### config.mk
export PLATFORM = asap7
export DESIGN_NAME = result_collector
export DESIGN_NICKNAME = d
export VERILOG_FILES = /design/src/rtl/result_collector.sv
export SDC_FILE = /design/constraint.sdc
export NUM_CORES = 1
export LEC_CHECK = 0
export CAP_MARGIN = 20
export CORE_UTILIZATION = 60
export CORNER = BC
export CTS_BUF_LIST = BUFx8_ASAP7_75t_R
export DETAILED_ROUTE_END_ITERATION = 7
export DONT_BUFFER_PORTS = 1
export PLACE_DENSITY = 0.75
export SYNTH_ARGS = -nofsm -noshare
export SYNTH_HDL_FRONTEND = slang
export SYNTH_SLANG_ARGS = --single-unit
export TNS_END_PERCENT = 50
### constraint.sdc
# times in ps, capacitances in fF
create_clock -name clk_i -period 768 [get_ports clk_i]
set_input_delay 153.6 -clock clk_i [delete_from_list [all_inputs] [get_ports clk_i]]
set_output_delay 153.6 -clock clk_i [all_outputs]
set_load 0.5 [all_outputs]
### src/rtl/result_collector.sv
// ---------------------------------------------------------------------------
// result_collector
//
// Downstream stage of the bfm DUT. Accepts one result per valid/ready
// handshake, packs four results into each word (earliest result in the
// lowest lane), buffers the words in a first-word-fall-through FIFO and
// streams each batch of NUM results out on a valid/ready/last interface.
// batch_done_o pulses for one cycle once the final word of a batch has left.
//
// Ports
//   clk_i         in   clock, all logic on posedge
//   reset_i       in   synchronous active-high reset
//   res_valid_i   in   res_i holds a result this cycle
//   res_i         in   result from bfm res_o
//   res_ready_o   out  collector accepts res_i this cycle
//   out_valid_o   out  out_data_o / out_last_o are valid
//   out_data_o    out  packed word, earliest result in bits [RES_WIDTH-1:0]
//   out_last_o    out  marks the final word of a batch
//   out_ready_i   in   consumer takes the head word this cycle
//   batch_done_o  out  one-cycle pulse after the last word of a batch is taken
//   res_count_o   out  results accepted in the current batch
// ---------------------------------------------------------------------------
module result_collector #(
    parameter int NUM        = 100,
    parameter int RES_WIDTH  = 8,
    parameter int FIFO_DEPTH = 16
) (
    input  logic                       clk_i,
    input  logic                       reset_i,
    input  logic                       res_valid_i,
    input  logic [RES_WIDTH-1:0]       res_i,
    output logic                       res_ready_o,
    output logic                       out_valid_o,
    output logic [4*RES_WIDTH-1:0]     out_data_o,
    output logic                       out_last_o,
    input  logic                       out_ready_i,
    output logic                       batch_done_o,
    output logic [$clog2(NUM+1)-1:0]   res_count_o
);

    localparam int WW = 4 * RES_WIDTH;
    localparam int CW = $clog2(NUM + 1);
    localparam int AW = $clog2(FIFO_DEPTH);
    localparam int OW = AW + 2;

    typedef enum logic [1:0] {
        ST_COLLECT = 2'd0,
        ST_DRAIN   = 2'd1,
        ST_DONE    = 2'd2
    } state_t;

    state_t             state_r;
    state_t             state_nxt_s;

    logic [1:0]         lane_idx_r;
    logic [WW-1:0]      lanes_r;
    logic [WW-1:0]      packed_s;
    logic [CW-1:0]      count_r;

    // One-cycle staging register between the packer and the FIFO, so a word
    // completed at edge N is written at edge N+1.
    logic               stg_valid_r;
    logic [WW-1:0]      stg_data_r;
    logic               stg_last_r;

    logic [WW:0]        mem_r [FIFO_DEPTH];
    logic [AW:0]        wr_ptr_r;
    logic [AW:0]        rd_ptr_r;
    logic [AW:0]        fill_s;
    logic [OW-1:0]      occupancy_s;
    logic               fifo_empty_s;
    logic               full_eff_s;
    logic [WW:0]        head_s;

    logic               last_res_s;
    logic               push_on_accept_s;
    logic               res_ready_s;
    logic               accept_s;
    logic               pop_s;

    // FIFO occupancy, handshake qualifiers and head entry
    always_comb begin
        fill_s           = wr_ptr_r - rd_ptr_r;
        // The staged word is already committed to the FIFO, so it counts
        // against the free space when deciding whether to accept.
        occupancy_s      = OW'(fill_s) + OW'(stg_valid_r);
        fifo_empty_s     = (fill_s == {(AW+1){1'b0}});
        full_eff_s       = (occupancy_s >= OW'(FIFO_DEPTH));
        head_s           = mem_r[rd_ptr_r[AW-1:0]];
        last_res_s       = (count_r == CW'(NUM - 1));
        push_on_accept_s = (lane_idx_r == 2'd3) || last_res_s;
        res_ready_s      = (state_r == ST_COLLECT) && !(push_on_accept_s && full_eff_s);
        accept_s         = res_valid_i && res_ready_s;
        pop_s            = !fifo_empty_s && out_ready_i;
    end

    // Partial word with the incoming result merged into the current lane
    always_comb begin
        packed_s = lanes_r;
        for (int j = 0; j < 4; j++) begin
            if (lane_idx_r == 2'(j)) begin
                packed_s[j*RES_WIDTH +: RES_WIDTH] = res_i;
            end else begin
                packed_s[j*RES_WIDTH +: RES_WIDTH] = lanes_r[j*RES_WIDTH +: RES_WIDTH];
            end
        end
    end

    // Batch FSM next-state logic
    always_comb begin
        state_nxt_s = state_r;
        case (state_r)
            ST_COLLECT: begin
                if (accept_s && last_res_s) begin
                    state_nxt_s = ST_DRAIN;
                end else begin
                    state_nxt_s = ST_COLLECT;
                end
            end
            ST_DRAIN: begin
                if (pop_s && head_s[WW]) begin
                    state_nxt_s = ST_DONE;
                end else begin
                    state_nxt_s = ST_DRAIN;
                end
            end
            ST_DONE: begin
                state_nxt_s = ST_COLLECT;
            end
            default: begin
                state_nxt_s = ST_COLLECT;
            end
        endcase
    end

    // Batch FSM state register
    always_ff @(posedge clk_i) begin
        if (reset_i) begin
            state_r <= ST_COLLECT;
        end else begin
            state_r <= state_nxt_s;
        end
    end

    // Per-batch result counter; holds at NUM through DRAIN and DONE
    always_ff @(posedge clk_i) begin
        if (reset_i) begin
            count_r <= {CW{1'b0}};
        end else if (state_r == ST_DONE) begin
            count_r <= {CW{1'b0}};
        end else if (accept_s) begin
            count_r <= count_r + CW'(1);
        end else begin
            count_r <= count_r;
        end
    end

    // Packer lanes and the staging register feeding the FIFO
    always_ff @(posedge clk_i) begin
        if (reset_i) begin
            lane_idx_r  <= 2'd0;
            lanes_r     <= {WW{1'b0}};
            stg_valid_r <= 1'b0;
            stg_data_r  <= {WW{1'b0}};
            stg_last_r  <= 1'b0;
        end else begin
            stg_valid_r <= accept_s && push_on_accept_s;
            if (accept_s && push_on_accept_s) begin
                // Lanes above the current index are still zero, which gives
                // the zero fill of a short final word for free.
                stg_data_r <= packed_s;
                stg_last_r <= last_res_s;
                lanes_r    <= {WW{1'b0}};
                lane_idx_r <= 2'd0;
            end else if (accept_s) begin
                lanes_r    <= packed_s;
                lane_idx_r <= lane_idx_r + 2'd1;
            end else begin
                lanes_r    <= lanes_r;
                lane_idx_r <= lane_idx_r;
            end
        end
    end

    // FIFO pointers
    always_ff @(posedge clk_i) begin
        if (reset_i) begin
            wr_ptr_r <= {(AW+1){1'b0}};
            rd_ptr_r <= {(AW+1){1'b0}};
        end else begin
            if (stg_valid_r) begin
                wr_ptr_r <= wr_ptr_r + (AW+1)'(1);
            end else begin
                wr_ptr_r <= wr_ptr_r;
            end
            if (pop_s) begin
                rd_ptr_r <= rd_ptr_r + (AW+1)'(1);
            end else begin
                rd_ptr_r <= rd_ptr_r;
            end
        end
    end

    // FIFO storage; contents are masked at the output while empty, so no reset
    always_ff @(posedge clk_i) begin
        if (stg_valid_r) begin
            mem_r[wr_ptr_r[AW-1:0]] <= {stg_last_r, stg_data_r};
        end
    end

    // Output drive, all derived from registered state
    always_comb begin
        res_ready_o  = res_ready_s;
        out_valid_o  = !fifo_empty_s;
        if (fifo_empty_s) begin
            out_data_o = {WW{1'b0}};
            out_last_o = 1'b0;
        end else begin
            out_data_o = head_s[WW-1:0];
            out_last_o = head_s[WW];
        end
        batch_done_o = (state_r == ST_DONE);
        res_count_o  = count_r;
    end

endmodule
==> reports/metrics.csv, run 1 <==
stage,metric,value,unit
status,outcome,completed,
clock_network,clk_path_buf_depth,3,
clock_network,clkTransAtPathRegs,12,ps
clock_network,cts_tree,done,
clock_network,postCtsHoldBufs,0,
grt,grt_max_degree,130,
clock_network,cts.repair.resized,0,
timing,finalHoldViolations,0,
clock_network,htreeDepth,3,
routing,post_drt_wl_per_cell,2.87,um
min_path,worstHoldStart,stg_data_r[16],
power_and_ir_drop,cellPowerDensity,6010,nW/um^2
place,place_congestion,0.583,
grt,grt_pass1_vias,25941,
setup_path,path_cells,BUFx6f > OA211x2 > OR3x1 > AND3x1 > OA21x2,
timing,fin_crit,587,ps
floorplanning,ioPinCount,55,
finish,fin_util,61.1,%
routing,ant_nets,0,
finish,diodes,0,
setup_path,worst-endpoint-required,614,ps
timing,min_period_over_period,76.4,%
grt,grt_pass1_wl,14.7,mm
place,portBuffers,0,
setup_path,cp-end-kind,output port,
place,dpl.hpwl,5.64,mm
power_and_ir_drop,vdd_drop_max,2.34,mV
floorplanning,die_h,28.6,um
clock_network,cts_sinks,619,
clock_network,cts_buffers,71,
timing,clock_skew,4.77,ps
timing,setup_viol,0,
synth,synth_most_common_cell,NAND2x1,
synth,yosysSeqAreaShare,42.5,%
synth,netlist.area_leader.share,42.5,%
grt,grt.m2_usage,33.3,%
synth,synth_nets,3401,
floorplanning,die-area,819,um^2
finish,nets,3206,
routing,wirelength,9.98,mm
routing,first_pass_iters,5,
timing,relSlewSlack,21.1,%
grt,grt.busiest_layer,M2,
synth,yosysTopAreaCell,DFFHQNx1,
setup_path,worst-path-max-fanout,66,
timing,rsz0062_at_grt,false,
clock_network,cts-root-buf,BUFx8,
timing,tns,0,ps
synth,synth.avg_cell_area,0.125,um^2
synth,synth_ff_type,DFFHQNx1,
timing,max_freq,1.70,GHz
timing,slew_viol_final,0,
flow_run,maxCapViolations,0,
finish,areaGrowthSynthToFinish,1.09,%
power_and_ir_drop,power_leakage,0.318,uW
min_path,hold_class,flop to flop,
finish,drive_above_1_share,33.1,%
grt,grt_use_m4,3.98,%
grt,m3_usage,29.4,%
setup_path,worstSetupStartpointType,flop,
routing,vias,29788,
synth,synth_commonest_cells,"NAND2x1, DFFHQNx1, OA21x2",
routing,drc_errors,0,
routing,drtIter0Drc,663,
synth,synth_area_leaders,"DFFHQNx1, NAND2x1, OA21x2",
clock_network,postCtsSetupBuffers,0,
floorplanning,fp-row-count,98,
synth,ys_seq_elements,619,
setup_path,crit_slowest_cell,DFFHQNx3,
clock_network,clock_latency,69,ps
routing,routed_via_density,8.57,
floorplanning,start_util,60.5,%
setup_path,r2r-start,rd_ptr_r[0],
grt,grtUsageTotal,14.2,%
grt,grt_overflow,0,
floorplanning,core_area,703,um^2
floorplanning,dieWidth,28.6,um
timing,whs,42.5,ps
synth,async_flop_share,0,%
synth,yosysWarnings,1,
setup_path,arrival,433,ps
setup_path,slowest_delay,103,ps
timing,worst_pin_slew,252,ps
synth,netlist_instances,3388,
synth,syn_area,425,um^2
synth,synth_cell_type_count,33,
setup_path,crit_type,flop to output port,
## worst max-delay path: cells and delay by family (launching register included)
family	cells	cell delay, ps
AO/OA/AOI/OAI	2	79
buffers and inverters	1	42
flip-flops	1	103
AND/OR/NAND/NOR	2	38
## cells by family after synthesis
kind of cell             Yosys count  synth area share, %
XOR/XNOR                          14                0.528
AND/OR/NAND/NOR                 1082                 22.3
buffers and inverters            630                 8.72
flip-flops                       619                 42.5
adder cells (fa/ha/maj)            1               0.0480
AO/OA/AOI/OAI                   1042                 25.9
## state kept, by name, summed over array words and instances (netlist names), named ones only
signal and cells:
state_r 2, rd_ptr_r 5, mem_r 528, res_count_o 7, lane_idx_r 2, stg_last_r 1, wr_ptr_r 5, stg_data_r 32
stg_valid_r 1, lanes_r 32
## per-stage QoR
| step | area (um^2) | power, uW | std cells | setup slack (ps) |
|---|---|---|---|---|
| 2_1_floorplan | 425 | 1660 | 3388 | 334 |
| 3_3_place_gp | 413 | 1700 | 3360 | 288 |
| 3_5_place_dp | 414 | 1700 | 3366 | 286 |
| 4_1_cts | 430 | 2580 | 3476 | 209 |
| 5_1_grt | 430 | 2630 | 3476 | 193 |
| 6_report | 430 | 2580 | 3476 | 181 |
## placed cells by master (no fill, tap or decap), types with 2 or more instances in the layout
| cell type | Yosys | routed |
|---|---|---|
| AND2x2 | 33 | 33 |
| AND3x1 | 83 | 82 |
| AND4x1 | 3 | 3 |
| AO21x1 | 116 | 116 |
| AO32x1 | 34 | 34 |
| AOI211x1 | 3 | 3 |
| AOI21x1 | 11 | 11 |
| BUFx12f | 0 | 3 |
| BUFx3 | 10 | 23 |
| BUFx6f | 6 | 9 |
| BUFx8 | 0 | 82 |
| DFFHQNx1 | 619 | 616 |
| DFFHQNx3 | 0 | 2 |
| INVx1 | 325 | 347 |
| INVx2 | 1 | 6 |
| NAND2x1 | 688 | 684 |
| NAND2x2 | 0 | 4 |
| NAND3x1 | 3 | 3 |
| NOR2x1 | 25 | 25 |
| OA211x2 | 277 | 277 |
| OA21x2 | 588 | 588 |
| OAI21x1 | 7 | 7 |
| OR2x2 | 15 | 15 |
| OR3x1 | 228 | 224 |
| OR3x2 | 0 | 4 |
| OR4x1 | 4 | 4 |
| XNOR2x2 | 10 | 10 |
| XOR2x2 | 4 | 4 |
## path summary, 6_finish.rpt
check | end | slack (ps) | depth (start not counted)
worst max-delay path | out_data_o[6] | 181 | 5
worst max register to register | lanes_r[28] | 322 | 11
worst min register to register | mem_r[15][16] | 43 | 2
worst min-delay path | mem_r[15][16] | 43 | 2
## cell type report
type                       count  area (um^2)
clock buffer                  82         14.3
clock inverter                28         1.30
fill                        3540          273
inverter                     327         14.4
multi-input combinational   2139          208
sequential                   619          181
tap                          246         7.17
timing repair buffer          35         4.11
## where the power goes
part           switching [uW]  total [uW]  internal (uW)  leakage [uW]
combinational             173         370            196         0.216
sequential               38.0        1300           1260        0.0893
clock                     423         913            489        0.0130
## routing by layer
layer	wire, um	vias to the layer above	part of all wire [%]
M1	-	10906	-
M7	0	-	0
M6	4	0	0.040
M5	215	4	2.2
M4	1360	210	14
M2	3560	16529	36
M3	4840	2139	49
(Power assumes the default switching activity.)
==> inputs of run 2 (changes only) <==
--- a/config.mk
+++ b/config.mk
@@ -5,13 +5,14 @@
 export SDC_FILE = /design/constraint.sdc
 export NUM_CORES = 1
 export LEC_CHECK = 0
+export ABC_AREA = 1
 export CAP_MARGIN = 20
-export CORE_UTILIZATION = 60
+export CORE_UTILIZATION = 59
 export CORNER = BC
 export CTS_BUF_LIST = BUFx8_ASAP7_75t_R
 export DETAILED_ROUTE_END_ITERATION = 7
 export DONT_BUFFER_PORTS = 1
-export PLACE_DENSITY = 0.75
+export PLACE_DENSITY = 0.77
 export SYNTH_ARGS = -nofsm -noshare
 export SYNTH_HDL_FRONTEND = slang
 export SYNTH_SLANG_ARGS = --single-unit
==> constraint.sdc (replaced) <==
# times in ps, capacitances in fF
create_clock -name clk_i -period 480 [get_ports clk_i]
set_input_delay 96 -clock clk_i [delete_from_list [all_inputs] [get_ports clk_i]]
set_output_delay 96 -clock clk_i [all_outputs]
set_load 0.5 [all_outputs]
==> run 2 against run 1 <==
Clock-buffer cell count increased by 8. Clock skew increased by 0.30 ps. Sequential power increased by 57%. Wire length decreased by 12%. Total power increased by 65%. Hold slack got worse by 7.1 ps. Register-to-register slack got worse by 180 ps. Global-route usage decreased by 1.5 points. Setup slack got worse by 160 ps. Utilization decreased by 0.29 points. Design area decreased by 0.48%. Critical path type unchanged. Critical endpoint is now out_data_o[27].
==> reports/metrics.csv, run 2 <==
stage,metric,value,unit,change
status,outcome,completed,,
place,dpl-instance-area,410,um^2,-0.97%
clock_network,postCtsHoldBufs,0,,unchanged
synth,syn_area,418,um^2,-1.6%
finish,nets,3084,,-3.8%
clock_network,clock_latency,69,ps,about the same
synth,synth_xor_xnor_area_share,0.728,%,+0.20 points
routing,m2Wirelength,3.28,mm,-7.9%
synth,yosysTopAreaCell,DFFHQNx1,,
timing,finalHoldViolations,0,,unchanged
timing,worst_pin_slew,298,ps,+46.0 ps
setup_path,rrSetupSlack,140,ps,-181 ps
floorplanning,ioPinCount,55,,unchanged
clock_network,htreeDepth,3,,unchanged
synth,synth_compound_area_share,33.2,%,+7.2 points
setup_path,crit_type,flop to output port,,
setup_path,r2r-start,rd_ptr_r[0],,
floorplanning,core_area,703,um^2,unchanged
finish,drive_above_1_share,23.8,%,-9.3 points
timing,slew_viol_final,0,,unchanged
finish,final_area,428,um^2,-0.48%
place,dpl.hpwl,5.09,mm,-9.7%
synth,netlist_instances,3244,,-4.3%
grt,grt_max_degree,142,,+9.2%
timing,fin_crit,454,ps,
routing,vias,28105,,-5.6%
synth,synthSimpleGateAreaFrac,16.4,%,-5.9 points
setup_path,crit_cells,11,,+6
routing,m3_length,4.23,mm,-13%
grt,grt_pass1_vias,25552,,-1.5%
routing,drc_errors,0,,unchanged
place,place_congestion,0.576,,-1.1%
routing,first_pass_iters,4,,-1
min_path,worstHoldStart,reset_i,,
place,post-place-cells,3243,,-3.7%
finish,mostFrequentLayoutCell,AO21x1,,
synth,ys_seq_elements,619,,unchanged
synth,synth_comb_area_leader,compound AO/OA/AOI/OAI gates,,
clock_network,postCtsSetupBuffers,0,,unchanged
synth,synth_most_common_cell,AO21x1,,
routing,m4_length,1.10,mm,-19%
min_path,hold_class,input port to flop,,
setup_path,cp-end-kind,output port,,
setup_path,slowest_delay,48,ps,-55 ps
timing,max_freq,2.20,GHz,
timing,min_period_over_period,94.7,%,
synth,async_flop_share,0,%,unchanged
synth,yosysWarnings,1,,unchanged
grt,grt_overflow,0,,unchanged
floorplanning,fp-row-count,98,,unchanged
routing,drtIter0Drc,640,,-3.5%
setup_path,path_buf_inv,4,,+3
min_path,whs_path_depth,1,,-1
synth,synth_cell_type_count,28,,-15%
setup_path,r2r_cells,12,,+1
finish,fill_cells,3411,,-3.6%
clock_network,cts.repair.resized,0,,unchanged
finish,largest_reg_flops,528,,unchanged
flow_run,maxCapViolations,0,,unchanged
synth,netlist.area_leader.share,43.1,%,+0.68 points
floorplanning,die-area,820,um^2,about the same
timing,relSlewSlack,6.73,%,-14 points
power_and_ir_drop,cellPowerDensity,9970,nW/um^2,+66%
synth,synth.avg_cell_area,0.129,um^2,+2.8%
synth,yosysSeqAreaShare,43.1,%,+0.68 points
routing,wirelength,8.76,mm,-12%
timing,clock_skew,5.07,ps,+0.303 ps
clock_network,cts_tree,done,,
setup_path,crit_slowest_cell,DFFHQNx1,,
setup_path,worstSetupStartpointType,flop,,
finish,layoutNonFillerInstCount,3371,,-3.0%
power_and_ir_drop,vdd_drop_max,4.07,mV,+74%
routing,post_drt_wl_per_cell,2.60,um,-9.4%
synth,synth_ff_type,DFFHQNx1,,
setup_path,regToRegEndpoint,lane_idx_r[0],,
floorplanning,start_util,59.5,%,-0.95 points
setup_path,arrival,358,ps,-75 ps
clock_network,cts_sinks,619,,unchanged
power_and_ir_drop,total_power,4270,uW,+65%
place,portBuffers,0,,unchanged
grt,grt_pass1_wl,13.6,mm,-7.3%
clock_network,cts_buffers,72,,+1.4%
setup_path,path_cells,INVx2 > NAND2x2 > FAx1 > INVx1 > OAI21x1 > AOI21x1 > XOR2x2 > INVx1 > NAND2x2 > BUFx3 > OA211x2,,
place,dpl_worst_slack,93.3,ps,-192 ps
routing,routed_via_density,8.34,,-2.7%
floorplanning,die_h,28.6,um,about the same
setup_path,worst-path-max-fanout,23,,-65%
setup_path,worst-endpoint-required,384,ps,-230 ps
synth,synth_nets,3257,,-4.2%
synth,yosys.area_share.adder,0.0488,%,+0.00077 points
timing,finalWorstSetupSlack,25.6,ps,-155 ps
grt,grtUsageTotal,12.7,%,-1.5 points
setup_path,crit_family,buffers and inverters,,
min_path,min_to,stg_data_r[29],,
clock_network,clk_path_buf_depth,3,,unchanged
clock_network,cts-root-buf,BUFx8,,
routing,ant_nets,0,,unchanged
synth,synth_commonest_cells,"AO21x1, NAND2x1, DFFHQNx1",,
timing,tns,0,ps,unchanged
finish,areaGrowthSynthToFinish,2.21,%,
finish,diodes,0,,unchanged
floorplanning,dieWidth,28.6,um,about the same
timing,rsz0062_at_grt,false,,
power_and_ir_drop,power_leakage,0.300,uW,-5.7%
finish,final_cell_mix,"AO21x1, NAND2x1, DFFHQNx1, OA21x2, AOI21x1",,
synth,synth_area_leaders,"DFFHQNx1, AO21x1, NAND2x1",,
timing,setup_viol,0,,unchanged
clock_network,clkTransAtPathRegs,12,ps,about the same
[run 2: changes by cell type after synthesis, sizes merged, moves of 28 or more]
cell	before	now
AO21	116	720
OA211	277	9
INV	327	97
OR3	228	0
AOI21	11	128
OA21	588	522
NAND2	688	636
NOR2	25	73
OAI21	7	52
AO32	34	0
AND3	83	55
[run 2: how the worst max path moves through the flow]
stage	startpoint	to	slack, ps
floorplan	rd_ptr_r[0]	out_data_o[14]	142
global placement	rd_ptr_r[0]	out_data_o[23]	97
detailed placement	rd_ptr_r[0]	out_data_o[27]	93
CTS	rd_ptr_r[0]	out_data_o[27]	16
global route	rd_ptr_r[0]	out_data_o[9]	7
finish	rd_ptr_r[0]	out_data_o[27]	26
[run 2: where the power goes]
group / switching (uW) / total, uW / internal [uW]
sequential: 32.8 / 2040 / 2010
combinational: 326 / 667 / 342
clock: 698 / 1560 / 863
total: 1060 / 4270 / 3210
[run 2: cells by family after synthesis]
logic type	after synthesis
buf+inv	393
simple gates	778
compound gates	1434
fa+ha+maj	1
xor+xnor	19
flops	619
[run 2: final cells by class]
cell class / instances / area, um^2 / share of cell area (%)
clock buffer: 90 / 15.7 / 3.68
clock inverter: 38 / 1.84 / 0.430
inverter: 97 / 4.42 / 1.03
multi-input combinational: 2232 / 212 / 49.5
sequential: 619 / 181 / 42.2
tap: 246 / 7.17 / 1.68
timing repair buffer: 49 / 6.44 / 1.51
[run 2: worst reg2reg max path: cells and delay by family (launching register included)]
family,cells,stage delay (ps)
adders and majority gates,1,23
AOI/OAI and AO/OA,3,33
and+or+nand+nor,3,53
buffers and inverters,3,68
xor gates and xnor gates,2,99
DFF,1,48
[run 2: stage by stage]
step	utilization [%]	hold slack (ps)
final	60.8	35.4
after global routing	60.8	28.0
after CTS	60.8	26.9
after detailed placement	58.3	43.7
after global placement	58.3	42.8
after floorplan	-	41.9
[run 2: routing by layer]
metal / track usage (%) / part of all wire, % / vias up
M2: 30.7 / 37 / 15533
M7: 0 / 0 / -
M3: 25.8 / 48 / 1850
M6: 0 / 0.068 / 0
M5: 2.06 / 1.7 / 4
M1: - / - / 10549
M4: 3.16 / 13 / 169
